$ cat config.mk
export PLATFORM = ihp-sg13g2
export DESIGN_NAME = mem_arbiter
export DESIGN_NICKNAME = d
export VERILOG_FILES = /design/src/rtl/amstrad_mem_pkg.sv /design/src/rtl/mem_arb_prio.sv /design/src/rtl/mem_arbiter.sv
export SDC_FILE = /design/constraint.sdc
export NUM_CORES = 1
export LEC_CHECK = 0
export ABC_AREA = 1
export BUFFER_PORTS_ARGS = -buffer_cell sg13g2_buf_2
export CAP_MARGIN = 15
export CORE_MARGIN = 20
export CORE_UTILIZATION = 49
export CTS_CLUSTER_SIZE = 8
export DETAILED_ROUTE_END_ITERATION = 10
export PLACE_DENSITY_LB_ADDON = 0.1
export REMOVE_ABC_BUFFERS = 1
export SYNTH_ARGS = -nofsm -noshare
export SYNTH_HDL_FRONTEND = slang
export SYNTH_HIERARCHICAL = 1
export SYNTH_SLANG_ARGS = --single-unit
$ cat constraint.sdc
create_clock -name CLK -period 1 [get_ports CLK]
set_input_delay 0.05 -clock CLK [delete_from_list [all_inputs] [get_ports CLK]]
set_output_delay 0.05 -clock CLK [all_outputs]
set_load 0.01 [all_outputs]
$ cat src/rtl/amstrad_mem_pkg.sv
// Shared types and default widths for the Amstrad memory arbiter slice.
package amstrad_mem_pkg;
    localparam int MEM_AW_DEF = 23;
    localparam int MEM_DW     = 8;

    // Requester encoding doubles as the bit index of the one-hot grant vector.
    typedef enum logic [1:0] {
        REQ_VID = 2'd0,
        REQ_CPU = 2'd1,
        REQ_LD  = 2'd2
    } req_e;

    typedef enum logic {
        ST_IDLE = 1'b0,
        ST_BUSY = 1'b1
    } state_e;
endpackage

$ cat src/rtl/mem_arb_prio.sv
// Combinational winner select: video > CPU > loader, with a starved loader jumping ahead of the CPU.
module mem_arb_prio
    import amstrad_mem_pkg::*;
(
    input  logic       vid_pend,
    input  logic       cpu_pend,
    input  logic       ld_pend,
    input  logic       starve,
    output logic [2:0] grant
);
    always_comb begin
        grant = '0;
        if (vid_pend)
            grant[REQ_VID] = 1'b1;
        else if (ld_pend && starve)
            grant[REQ_LD] = 1'b1;
        else if (cpu_pend)
            grant[REQ_CPU] = 1'b1;
        else if (ld_pend)
            grant[REQ_LD] = 1'b1;
    end
endmodule

$ cat src/rtl/mem_arbiter.sv
// Three-port single-outstanding memory arbiter (video, CPU, loader).
// Loader port and starvation promotion are built only when MEM_ARB_LOADER_EN is defined.
module mem_arbiter
    import amstrad_mem_pkg::*;
#(
    parameter int AW         = MEM_AW_DEF,
    parameter int STARVE_MAX = 8
) (
    input  logic              CLK,
    input  logic              reset,
    input  logic              vid_req,
    input  logic [AW-1:0]     vid_addr,
    output logic              vid_ack,
    output logic [MEM_DW-1:0] vid_dout,
    input  logic              cpu_req,
    input  logic              cpu_we,
    input  logic [AW-1:0]     cpu_addr,
    input  logic [MEM_DW-1:0] cpu_din,
    output logic              cpu_ack,
    output logic [MEM_DW-1:0] cpu_dout,
    input  logic              ld_req,
    input  logic [AW-1:0]     ld_addr,
    input  logic [MEM_DW-1:0] ld_din,
    output logic              ld_ack,
    output logic              mem_req,
    output logic              mem_we,
    output logic [AW-1:0]     mem_addr,
    output logic [MEM_DW-1:0] mem_din,
    input  logic [MEM_DW-1:0] mem_dout,
    input  logic              mem_ready
);
    state_e            state, state_nxt;
    req_e              owner;
    logic              vid_pend, cpu_pend, ld_pend, starve;
    logic [AW-1:0]     vid_addr_q, cpu_addr_q, ld_addr_q;
    logic [MEM_DW-1:0] cpu_din_q, ld_din_q;
    logic              cpu_we_q;
    logic [2:0]        grant;
    logic              any_pend, grant_en, complete;

    assign any_pend = vid_pend | cpu_pend | ld_pend;
    assign grant_en = (state == ST_IDLE) && any_pend;
    assign complete = (state == ST_BUSY) && mem_ready;

    mem_arb_prio u_prio (
        .vid_pend (vid_pend),
        .cpu_pend (cpu_pend),
        .ld_pend  (ld_pend),
        .starve   (starve),
        .grant    (grant)
    );

    always_ff @(posedge CLK) begin
        if (reset) state <= ST_IDLE;
        else       state <= state_nxt;
    end

    always_comb begin
        state_nxt = state;
        case (state)
            ST_IDLE: if (any_pend)  state_nxt = ST_BUSY;
            ST_BUSY: if (mem_ready) state_nxt = ST_IDLE;
            default: state_nxt = ST_IDLE;
        endcase
    end

    // A grant clears the flag; a pulse is only taken while the flag is clear.
    always_ff @(posedge CLK) begin
        if (reset) begin
            vid_pend   <= 1'b0;
            vid_addr_q <= '0;
        end else if (grant_en && grant[REQ_VID]) begin
            vid_pend <= 1'b0;
        end else if (vid_req && !vid_pend) begin
            vid_pend   <= 1'b1;
            vid_addr_q <= vid_addr;
        end
    end

    always_ff @(posedge CLK) begin
        if (reset) begin
            cpu_pend   <= 1'b0;
            cpu_we_q   <= 1'b0;
            cpu_addr_q <= '0;
            cpu_din_q  <= '0;
        end else if (grant_en && grant[REQ_CPU]) begin
            cpu_pend <= 1'b0;
        end else if (cpu_req && !cpu_pend) begin
            cpu_pend   <= 1'b1;
            cpu_we_q   <= cpu_we;
            cpu_addr_q <= cpu_addr;
            cpu_din_q  <= cpu_din;
        end
    end

    always_ff @(posedge CLK) begin
        if (reset) begin
            mem_req  <= 1'b0;
            mem_we   <= 1'b0;
            mem_addr <= '0;
            mem_din  <= '0;
            owner    <= REQ_VID;
        end else if (grant_en) begin
            mem_req <= 1'b1;
            if (grant[REQ_VID]) begin
                owner    <= REQ_VID;
                mem_addr <= vid_addr_q;
                mem_we   <= 1'b0;
                mem_din  <= '0;
            end else if (grant[REQ_CPU]) begin
                owner    <= REQ_CPU;
                mem_addr <= cpu_addr_q;
                mem_we   <= cpu_we_q;
                mem_din  <= cpu_din_q;
            end else begin
                owner    <= REQ_LD;
                mem_addr <= ld_addr_q;
                mem_we   <= 1'b1;
                mem_din  <= ld_din_q;
            end
        end else if (complete) begin
            mem_req <= 1'b0;
        end
    end

    always_ff @(posedge CLK) begin
        if (reset) begin
            vid_ack  <= 1'b0;
            cpu_ack  <= 1'b0;
            vid_dout <= '0;
            cpu_dout <= '0;
        end else begin
            vid_ack <= complete && (owner == REQ_VID);
            cpu_ack <= complete && (owner == REQ_CPU);
            if (complete && owner == REQ_VID)
                vid_dout <= mem_dout;
            if (complete && owner == REQ_CPU && !mem_we)
                cpu_dout <= mem_dout;
        end
    end

`ifdef MEM_ARB_LOADER_EN
    localparam int SW = $clog2(STARVE_MAX + 1);
    logic [SW-1:0] starve_cnt;

    assign starve = (starve_cnt >= SW'(STARVE_MAX));

    always_ff @(posedge CLK) begin
        if (reset) begin
            ld_pend   <= 1'b0;
            ld_addr_q <= '0;
            ld_din_q  <= '0;
        end else if (grant_en && grant[REQ_LD]) begin
            ld_pend <= 1'b0;
        end else if (ld_req && !ld_pend) begin
            ld_pend   <= 1'b1;
            ld_addr_q <= ld_addr;
            ld_din_q  <= ld_din;
        end
    end

    // Count grants that overtook a waiting loader; saturates so the promotion sticks.
    always_ff @(posedge CLK) begin
        if (reset)
            starve_cnt <= '0;
        else if (grant_en && grant[REQ_LD])
            starve_cnt <= '0;
        else if (grant_en && ld_pend && !starve)
            starve_cnt <= starve_cnt + 1'b1;
    end

    always_ff @(posedge CLK) begin
        if (reset) ld_ack <= 1'b0;
        else       ld_ack <= complete && (owner == REQ_LD);
    end
`else
    logic unused_ld;
    assign unused_ld = ^{ld_req, ld_addr, ld_din, STARVE_MAX[0]};
    assign ld_pend   = 1'b0;
    assign ld_addr_q = '0;
    assign ld_din_q  = '0;
    assign starve    = 1'b0;
    assign ld_ack    = 1'b0;
`endif
endmodule
After elaboration in Yosys (flattened, before gate mapping)
Index checks and enable logic that the tools add are counted.

operators by class
  $add $sub $neg = 0
  multiply operators = 0
  divide/modulo/power cells = 0
  $lt $le $gt $ge = 0
  equal/unequal tests = 1
  shift-type cells = 0
  multiplexer cells = 16
  bitwise logic cells = 4
  reduce and logical (&&, ||, !) cells = 18

operators by type and width
  cell                number
  $mux 23             2
  $mux 8              2
  $logic_and 1x1->1   9
  $mux 1              9
  $mux 2              2
  $reduce_and 2->1    2
  $reduce_or 2->1     2
  $logic_not 1->1     3
  $not 1->1           3
  $eq 2x1->1 const B  1
  $logic_not 2->1     1
  $pmux 1 s2          1
  $reduce_bool 2->1   1
  $or 1x1->1          1

word-level totals
  bits in registers = 111
  latch bits = 0
  bits in writable memories = 0
  memory bits (read-only) = 0
  input port bits = 100
  output and inout bits = 52
  word-level logic and storage cells = 55
  memories kept = 0

Depth between registers and ports, before layout
Gate-level depths: netlist of the first run.

  depth in word-level cells = 5
  depth in mapped cells = 9
  mapped depth without buffers = 7

Hierarchy
The synthesis of the first run kept the hierarchy.

modules (own cells, without submodules)
  module        instances  cells an instance  area an instance (µm²)  seq. area each (µm²)
  mem_arbiter   1          699                10559.8                 5437.8
  mem_arb_prio  1          10                 90.7                    0.0

Least setup slack after synthesis of the first run
Ideal clock, no wire load.

  path kind = reg2reg
  start = register vid_pend
  end = register cpu_din_q[0]
  library setup time = 0.118 ns
  arrival time = 0.846 ns
  data required time = 0.882 ns
  slack = 0.036 ns
  stages on the path, launching flop included = 10
  buffers on the path = 3
  period minus slack after synthesis = 0.964 ns
  cells stage by stage = dfrbpq_1 nor2_2 nor2b_2 buf_8 nand2_2 buf_8 nand2_2 buf_8 nand2b_2 nor2b_2

on the way
  cells in the longest elaborated chain, start to end = 5
  elaborated cells on any way between the ends = 6
  classes of those cells = 1 x mux; 2 x bitwise; 3 x reduce/logical

ends and longest elaborated chain
  element                       line               source
  start: declaration            mem_arbiter.sv:34  logic vid_pend, cpu_pend, ld_pend, starve;
  start signal: assignment      mem_arbiter.sv:70  vid_pend <= 1'b0;
  start signal: assignment      mem_arbiter.sv:73  vid_pend <= 1'b0;
  start signal: assignment      mem_arbiter.sv:75  vid_pend <= 1'b1;
  $or 1x1->1                    mem_arbiter.sv:41  assign any_pend = vid_pend | cpu_pend | ld_pend;
  $logic_and 1x1->1             mem_arbiter.sv:42  assign grant_en = (state == ST_IDLE) && any_pend;
  $logic_and 1x1->1 *           mem_arbiter.sv:86  end else if (grant_en && grant[REQ_CPU]) begin
  $not 1->1 (no line) *         -
  $reduce_and 2->1 (no line) *  -
  end signal: assignment        mem_arbiter.sv:92  cpu_din_q <= cpu_din;
  end: declaration              mem_arbiter.sv:36  logic [MEM_DW-1:0] cpu_din_q, ld_din_q;

Mark *: on every way between the ends. The rest lies on a longest branch, timed or not.
A chain may end at the register's enable or synchronous reset.

Worst setup path after layout of the first run
  start = register vid_pend
  end = register vid_addr_q[4]

on the way
  cells in the longest elaborated chain, start to end = 5
  elaborated cells on any way between the ends = 8
  classes of those cells = 1 x mux; 2 x bitwise; 5 x reduce/logical

ends and longest elaborated chain
  element                       line               source
  $or 1x1->1                    mem_arbiter.sv:41
  $logic_and 1x1->1             mem_arbiter.sv:42
  $logic_and 1x1->1             mem_arbiter.sv:72  end else if (grant_en && grant[REQ_VID]) begin
  $not 1->1 (no line)           -
  $reduce_and 2->1 (no line) *  -
  end signal: assignment        mem_arbiter.sv:76  vid_addr_q <= vid_addr;
  end: declaration              mem_arbiter.sv:35  logic [AW-1:0] vid_addr_q, cpu_addr_q, ld_addr_q;

Marked as above.

==> run_results.csv, run 1 <==
group,metric,value,unit
run_status,status,"complete, but fails checks",
run_status,violations,"fanout limit, setup timing",
cts,clk_pin_slew,0.03,ns
drt,via_count,4934,
floorplanning,die_area,0.0350,mm²
flow_run,drv_cap,0,
worst_hold_path,hp-class,"input pin to flip-flop",
timing,timing.fmax,0.986,GHz
timing,slew_viol_final,0,
finish,utilization,0.687,
finish,antenna_cells,0,
worst_hold_path,holdCritStartpoint,"vid_addr[6]",
timing,clock_skew,0.00392,ns
floorplanning,core-area,0.0211,mm²
logic_synthesis,netlist_instances,705,
timing,setup_viol,3,
floorplanning,start_util,0.503,
setup_path,crit_start,"vid_pend",
drt,routed_via_density,4.88,
global_route,antenna_found_initial,0,
timing,fin_crit_sh,1.01,
timing,slew_headroom,0.906,
timing,rsz0062_at_grt,"yes",
drt,first_pass_iters,4,
setup_path,r2r_start,"vid_pend",
logic_synthesis,synth.avg_cell_area,15.1,µm²
finish,area.growth.synth_to_final,36.5,%
drt,wl_per_cell,21.3,µm
pwr,seqPwrFrac,0.554,
global_route,grt.total_usage,0.0841,
pwr,p_comb_frac,0.134,
placed_design,port_buffers,118,
cts,htree_levels,4,
cts,clock_sinks,111,
timing,hold_violations,0,
floorplanning,boundaryPins,152,
cts,cts_tree,"done",
pwr,p_sw_frac,0.175,
setup_path,path_max_fanout,5,
setup_path,cp-start-kind,"flip-flop",
setup_path,path_class,"flip-flop to flip-flop",
cts,cts_buffer_depth,2,
floorplanning,placementRows,38,
timing,drv_fanout,1,
logic_synthesis,syn_area,0.0106,mm²
pwr,p_clk_frac,0.312,
setup_path,crit_required,1.18,ns
setup_path,end_kind,"flip-flop",
global_route,grt-ovfl-total,0,
global_route,grt_pass1_vias,5340,
drt,antenna_left,0,
cts,clk_latency,0.30,ns
finish,final_nets,1113,
global_route,grt_max_degree,17,
cts,cts-root-buf,"buf_8",
placed_design,place_hpwl,16.8,mm
pwr,p_leak,0.513,µW
global_route,grt_first_pass_wirelength,33.4,mm
floorplanning,nWellTaps,0,
drt,first_iter_violations,255,
placed_design,gp_congestion,0.514,
drt,totalWireLength,21.5,mm
floorplanning,die_h,187,µm
setup_path,arrival,1.20,ns
cts,cts_buffers,17,
pwr,power.switching,2030,µW
drt,drcViolationCount,0,
finish,drive_gt1_frac,0.327,
timing,setup_total_negative_slack,-0.0235,ns
floorplanning,chipWidth,187,µm
timing,timing.final.ws_setup,-0.0145,ns
pwr,internal_power,9610,µW
timing,worstMarginPinSlew,0.236,ns
timing,fin_crit,1.01,ns
pwr,p_per_area,804,mW/mm²
logic_synthesis,ys_warn_count,4,
pwr,vdd_drop_max,13.3,mV
[metrics by stage]
stage	setup slack, ns	cells	hold slack (ns)	total power (µW)	area [µm²]
after floorplan	-1.06	772	0.103	7280	10900
after global placement	-0.0267	967	0.235	7830	12900
after detailed placement	-0.0553	967	0.238	7860	12900
after CTS	-0.00536	1006	0.000520	11600	14000
after global routing	-0.0913	1012	0.0106	12000	14500
final	-0.0145	1012	0.0163	11600	14500
[flip-flops by register name, summed over array words and instances, names as in the netlist, 2 cells and up]
name,count
vid_addr_q,23
cpu_dout,8
mem_din,8
mem_addr,23
cpu_din_q,8
vid_dout,8
cpu_addr_q,23
owner,2
[critical path, cell delays in order, from the launching register on]
cell	delay, ns
dfrbpq_2	0.21
nor2_2	0.05
nor2b_2	0.10
nand2_2	0.12
nand2_2	0.11
buf_2	0.11
buf_8	0.08
nand2b_2	0.04
nor2b_2	0.08
[power groups by stage]
stage	logic [µW]	registers, µW	clock network (µW)
2_1_floorplan	779	6500	0
3_3_place_gp	1340	6490	0
3_5_place_dp	1360	6500	0
4_1_cts	1430	6450	3690
5_1_grt	1710	6470	3860
6_report	1560	6450	3630
[worst paths after layout]
check	end	slack, ns	cells after the start
setup reg to reg	vid_addr_q[4]	-0.01	8
setup / recovery	vid_addr_q[4]	-0.01	8
hold reg to reg	mem_req	0.30	2
hold / removal	vid_addr_q[6]	0.02	5
[placed cells by master (no fill, tap or decap), types with 3 or more instances in the layout]
master,count
a21oi_1,24
a21oi_2,10
buf_1,25
buf_16,20
buf_2,137
buf_4,10
buf_8,29
dfrbpq_1,109
dlygate4sd3_1,18
inv_1,94
inv_2,3
nand2_1,139
nand2_2,42
nand2b_1,5
nand2b_2,27
nand3_1,63
nor2_1,30
nor2_2,11
nor2b_1,23
nor2b_2,35
nor3_1,12
o21ai_1,24
tiehi,111
tielo,3
[area by class of cell]
cell class                      count  area, µm²
Timing Repair Buffer              222       2710
Fill cell                        1063       6610
Inverter                           98        550
Tie cell                          114        827
Multi-Input combinational cell    449       4210
Sequential cell                   111       5440
Clock buffer                       17        749
Clock inverter                      1       5.44
[per-layer routing]
| layer | vias to the layer above | track usage | wire [µm] |
|---|---|---|---|
| Metal1 | 2742 | - | - |
| Metal4 | 2 | 0 | 281 |
| Metal2 | 2137 | 0.213 | 12000 |
| Metal3 | 53 | 0.132 | 9280 |
| Metal5 | - | 0 | 1 |
[what timing repair did]
action,in CTS,in global routing
hold endpoints to repair,21,0
pin swaps,1,7
hold buffers,18,0
setup buffers,3,7
endpoints found under the setup margin,67,93
gates resized for setup,10,63
Power figures use the tool's default switching activity.
==> run 2: changes to the inputs <==
--- a/config.mk
+++ b/config.mk
@@ -8,12 +8,15 @@
 export ABC_AREA = 1
 export BUFFER_PORTS_ARGS = -buffer_cell sg13g2_buf_2
 export CAP_MARGIN = 15
+export CELL_PAD_IN_SITES_DETAIL_PLACEMENT = 1
+export CELL_PAD_IN_SITES_GLOBAL_PLACEMENT = 1
 export CORE_MARGIN = 20
-export CORE_UTILIZATION = 49
+export CORE_UTILIZATION = 38
 export CTS_CLUSTER_SIZE = 8
 export DETAILED_ROUTE_END_ITERATION = 10
 export PLACE_DENSITY_LB_ADDON = 0.1
 export REMOVE_ABC_BUFFERS = 1
+export SETUP_SLACK_MARGIN = 0.3
 export SYNTH_ARGS = -nofsm -noshare
 export SYNTH_HDL_FRONTEND = slang
 export SYNTH_HIERARCHICAL = 1
==> run_results.csv, run 2 (synthesized netlist as in run 1, its figures left out) <==
group,metric,value,unit
placed_design,port_buffers,118,
setup_path,cp-start-kind,"flip-flop",
setup_path,path_class,"flip-flop to flip-flop",
drt,first_iter_violations,180,
drt,totalWireLength,26.2,mm
timing,timing.fmax,0.826,GHz
finish,register_area,0.00547,mm²
timing,slew_viol_final,0,
setup_path,crit_required,1.18,ns
timing,worstMarginPinSlew,0.262,ns
placed_design,gp_congestion,0.512,
timing,clock_skew,0.00411,ns
floorplanning,die_h,207,µm
floorplanning,start_util,0.392,
timing,drv_fanout,1,
global_route,grt_pass1_vias,5670,
global_route,grt.total_usage,0.0803,
pwr,p_per_area,786,mW/mm²
drt,wl_metal4,345,µm
run_status,violations,"fanout limit, setup timing",
finish,antenna_cells,0,
run_status,status,"complete, but fails checks",
global_route,antenna_found_initial,0,
timing,timing.final.ws_setup,-0.211,ns
worst_hold_path,hold_depth,5,
drt,antenna_left,0,
timing,slew_headroom,0.895,
floorplanning,die_area,0.0429,mm²
finish,drive_gt1_frac,0.384,
setup_path,path_max_fanout,4,
cts,clock_sinks,111,
pwr,vdd_drop_max,6.39,mV
drt,first_pass_iters,4,
worst_hold_path,hp-class,"input pin to flip-flop",
timing,hold_violations,0,
finish,final_nets,1146,
timing,fin_crit_sh,1.21,
floorplanning,boundaryPins,152,
cts,clk_latency,0.30,ns
drt,drcViolationCount,0,
setup_path,arrival,1.39,ns
drt,wl_per_cell,25.1,µm
drt,wl_metal3,10.8,mm
timing,setup_total_negative_slack,-4.71,ns
pwr,p_total,12000,µW
pwr,p_leak,0.754,µW
floorplanning,placementRows,43,
floorplanning,core-area,0.0271,mm²
cts,cts_buffer_depth,2,
timing,fin_crit,1.21,ns
floorplanning,nWellTaps,0,
finish,layout_commonest_cell,"buf_2",
finish,multiInputGateArea,0.00442,mm²
cts,cts_tree,"done",
global_route,grt_max_degree,17,
placed_design,place_hpwl,19.2,mm
finish,final_cell_mix,"buf_2 (140), nand2_1 (138), tiehi (111)",
cts,cts_buffers,17,
finish,reg_top3,"cpu_addr_q: 23 flops, mem_addr: 23 flops, vid_addr_q: 23 flops",
setup_path,end_kind,"flip-flop",
timing,rsz0062_at_grt,"yes",
global_route,grt-ovfl-total,0,
global_route,grt_first_pass_wirelength,38.7,mm
finish,area.growth.synth_to_final,43.8,%
timing,setup_viol,88,
finish,num-fill-cells,1817,
floorplanning,chipWidth,207,µm
cts,clk_pin_slew,0.03,ns
cts,htree_levels,4,
setup_path,reg2reg_depth,11,
drt,via_count,5190,
flow_run,drv_cap,0,
drt,routed_via_density,4.97,
cts,cts-root-buf,"buf_8",
drt,wl_metal2,15.0,mm
## run 2: per-stage QoR
stage	instances	setup slack (ns)	hold slack, ns	utilization	area, µm²
finish	1045	-0.211	0.0185	0.564	15300
global route	1045	-0.253	0.00701	0.564	15300
CTS	1019	-0.0414	0.0000973	0.538	14600
detailed placement	966	-0.163	0.248	0.475	12900
global placement	966	-0.0961	0.244	0.475	12900
floorplan	772	-1.06	0.103	-	10900
## run 2: area by class of cell
class	count	area share
Inverter	98	0.0363
Clock inverter	1	0.000357
Clock buffer	17	0.0491
Tie cell	114	0.0542
Timing Repair Buffer	255	0.212
Sequential cell	111	0.358
Multi-Input combinational cell	449	0.290
## run 2: per-layer routing
layer / vias to the layer above / part of all wire / global-route usage
Metal1: 2801 / - / -
Metal4: 0 / 0.013 / 0.000419
Metal2: 2346 / 0.57 / 0.206
Metal3: 43 / 0.41 / 0.124
Metal5: - / 0 / 0
## run 2: worst max-delay path: stages (launching register included)
cell and delay, ns:
dfrbpq_2 0.21, nor2_2 0.09, buf_1 0.10, buf_1 0.08, buf_1 0.08, buf_1 0.09
buf_1 0.09, buf_1 0.07, buf_1 0.07, buf_1 0.09, buf_1 0.07, a21oi_1 0.05
## run 2: timing repair
action	CTS	global route
hold buffers	16	1
endpoints found under the hold margin	15	1
resized for setup	85	77
setup endpoints to repair	110	123
setup buffers	19	25
pin swaps	31	22
## run 2: worst paths after layout
path | start | endpoint | slack, ns
max reg2reg | cpu_pend | state | -0.21
min reg2reg | cpu_din_q[4] | mem_din[4] | 0.30
min | vid_addr[18] | vid_addr_q[18] | 0.02
max | cpu_pend | state | -0.21
## run 2: where the power goes
part	internal (µW)	total [µW]	switching, µW
Sequential	6380	6470	92.0
Clock	2400	3680	1280
Combinational	1010	1850	838
Total	9790	12000	2210
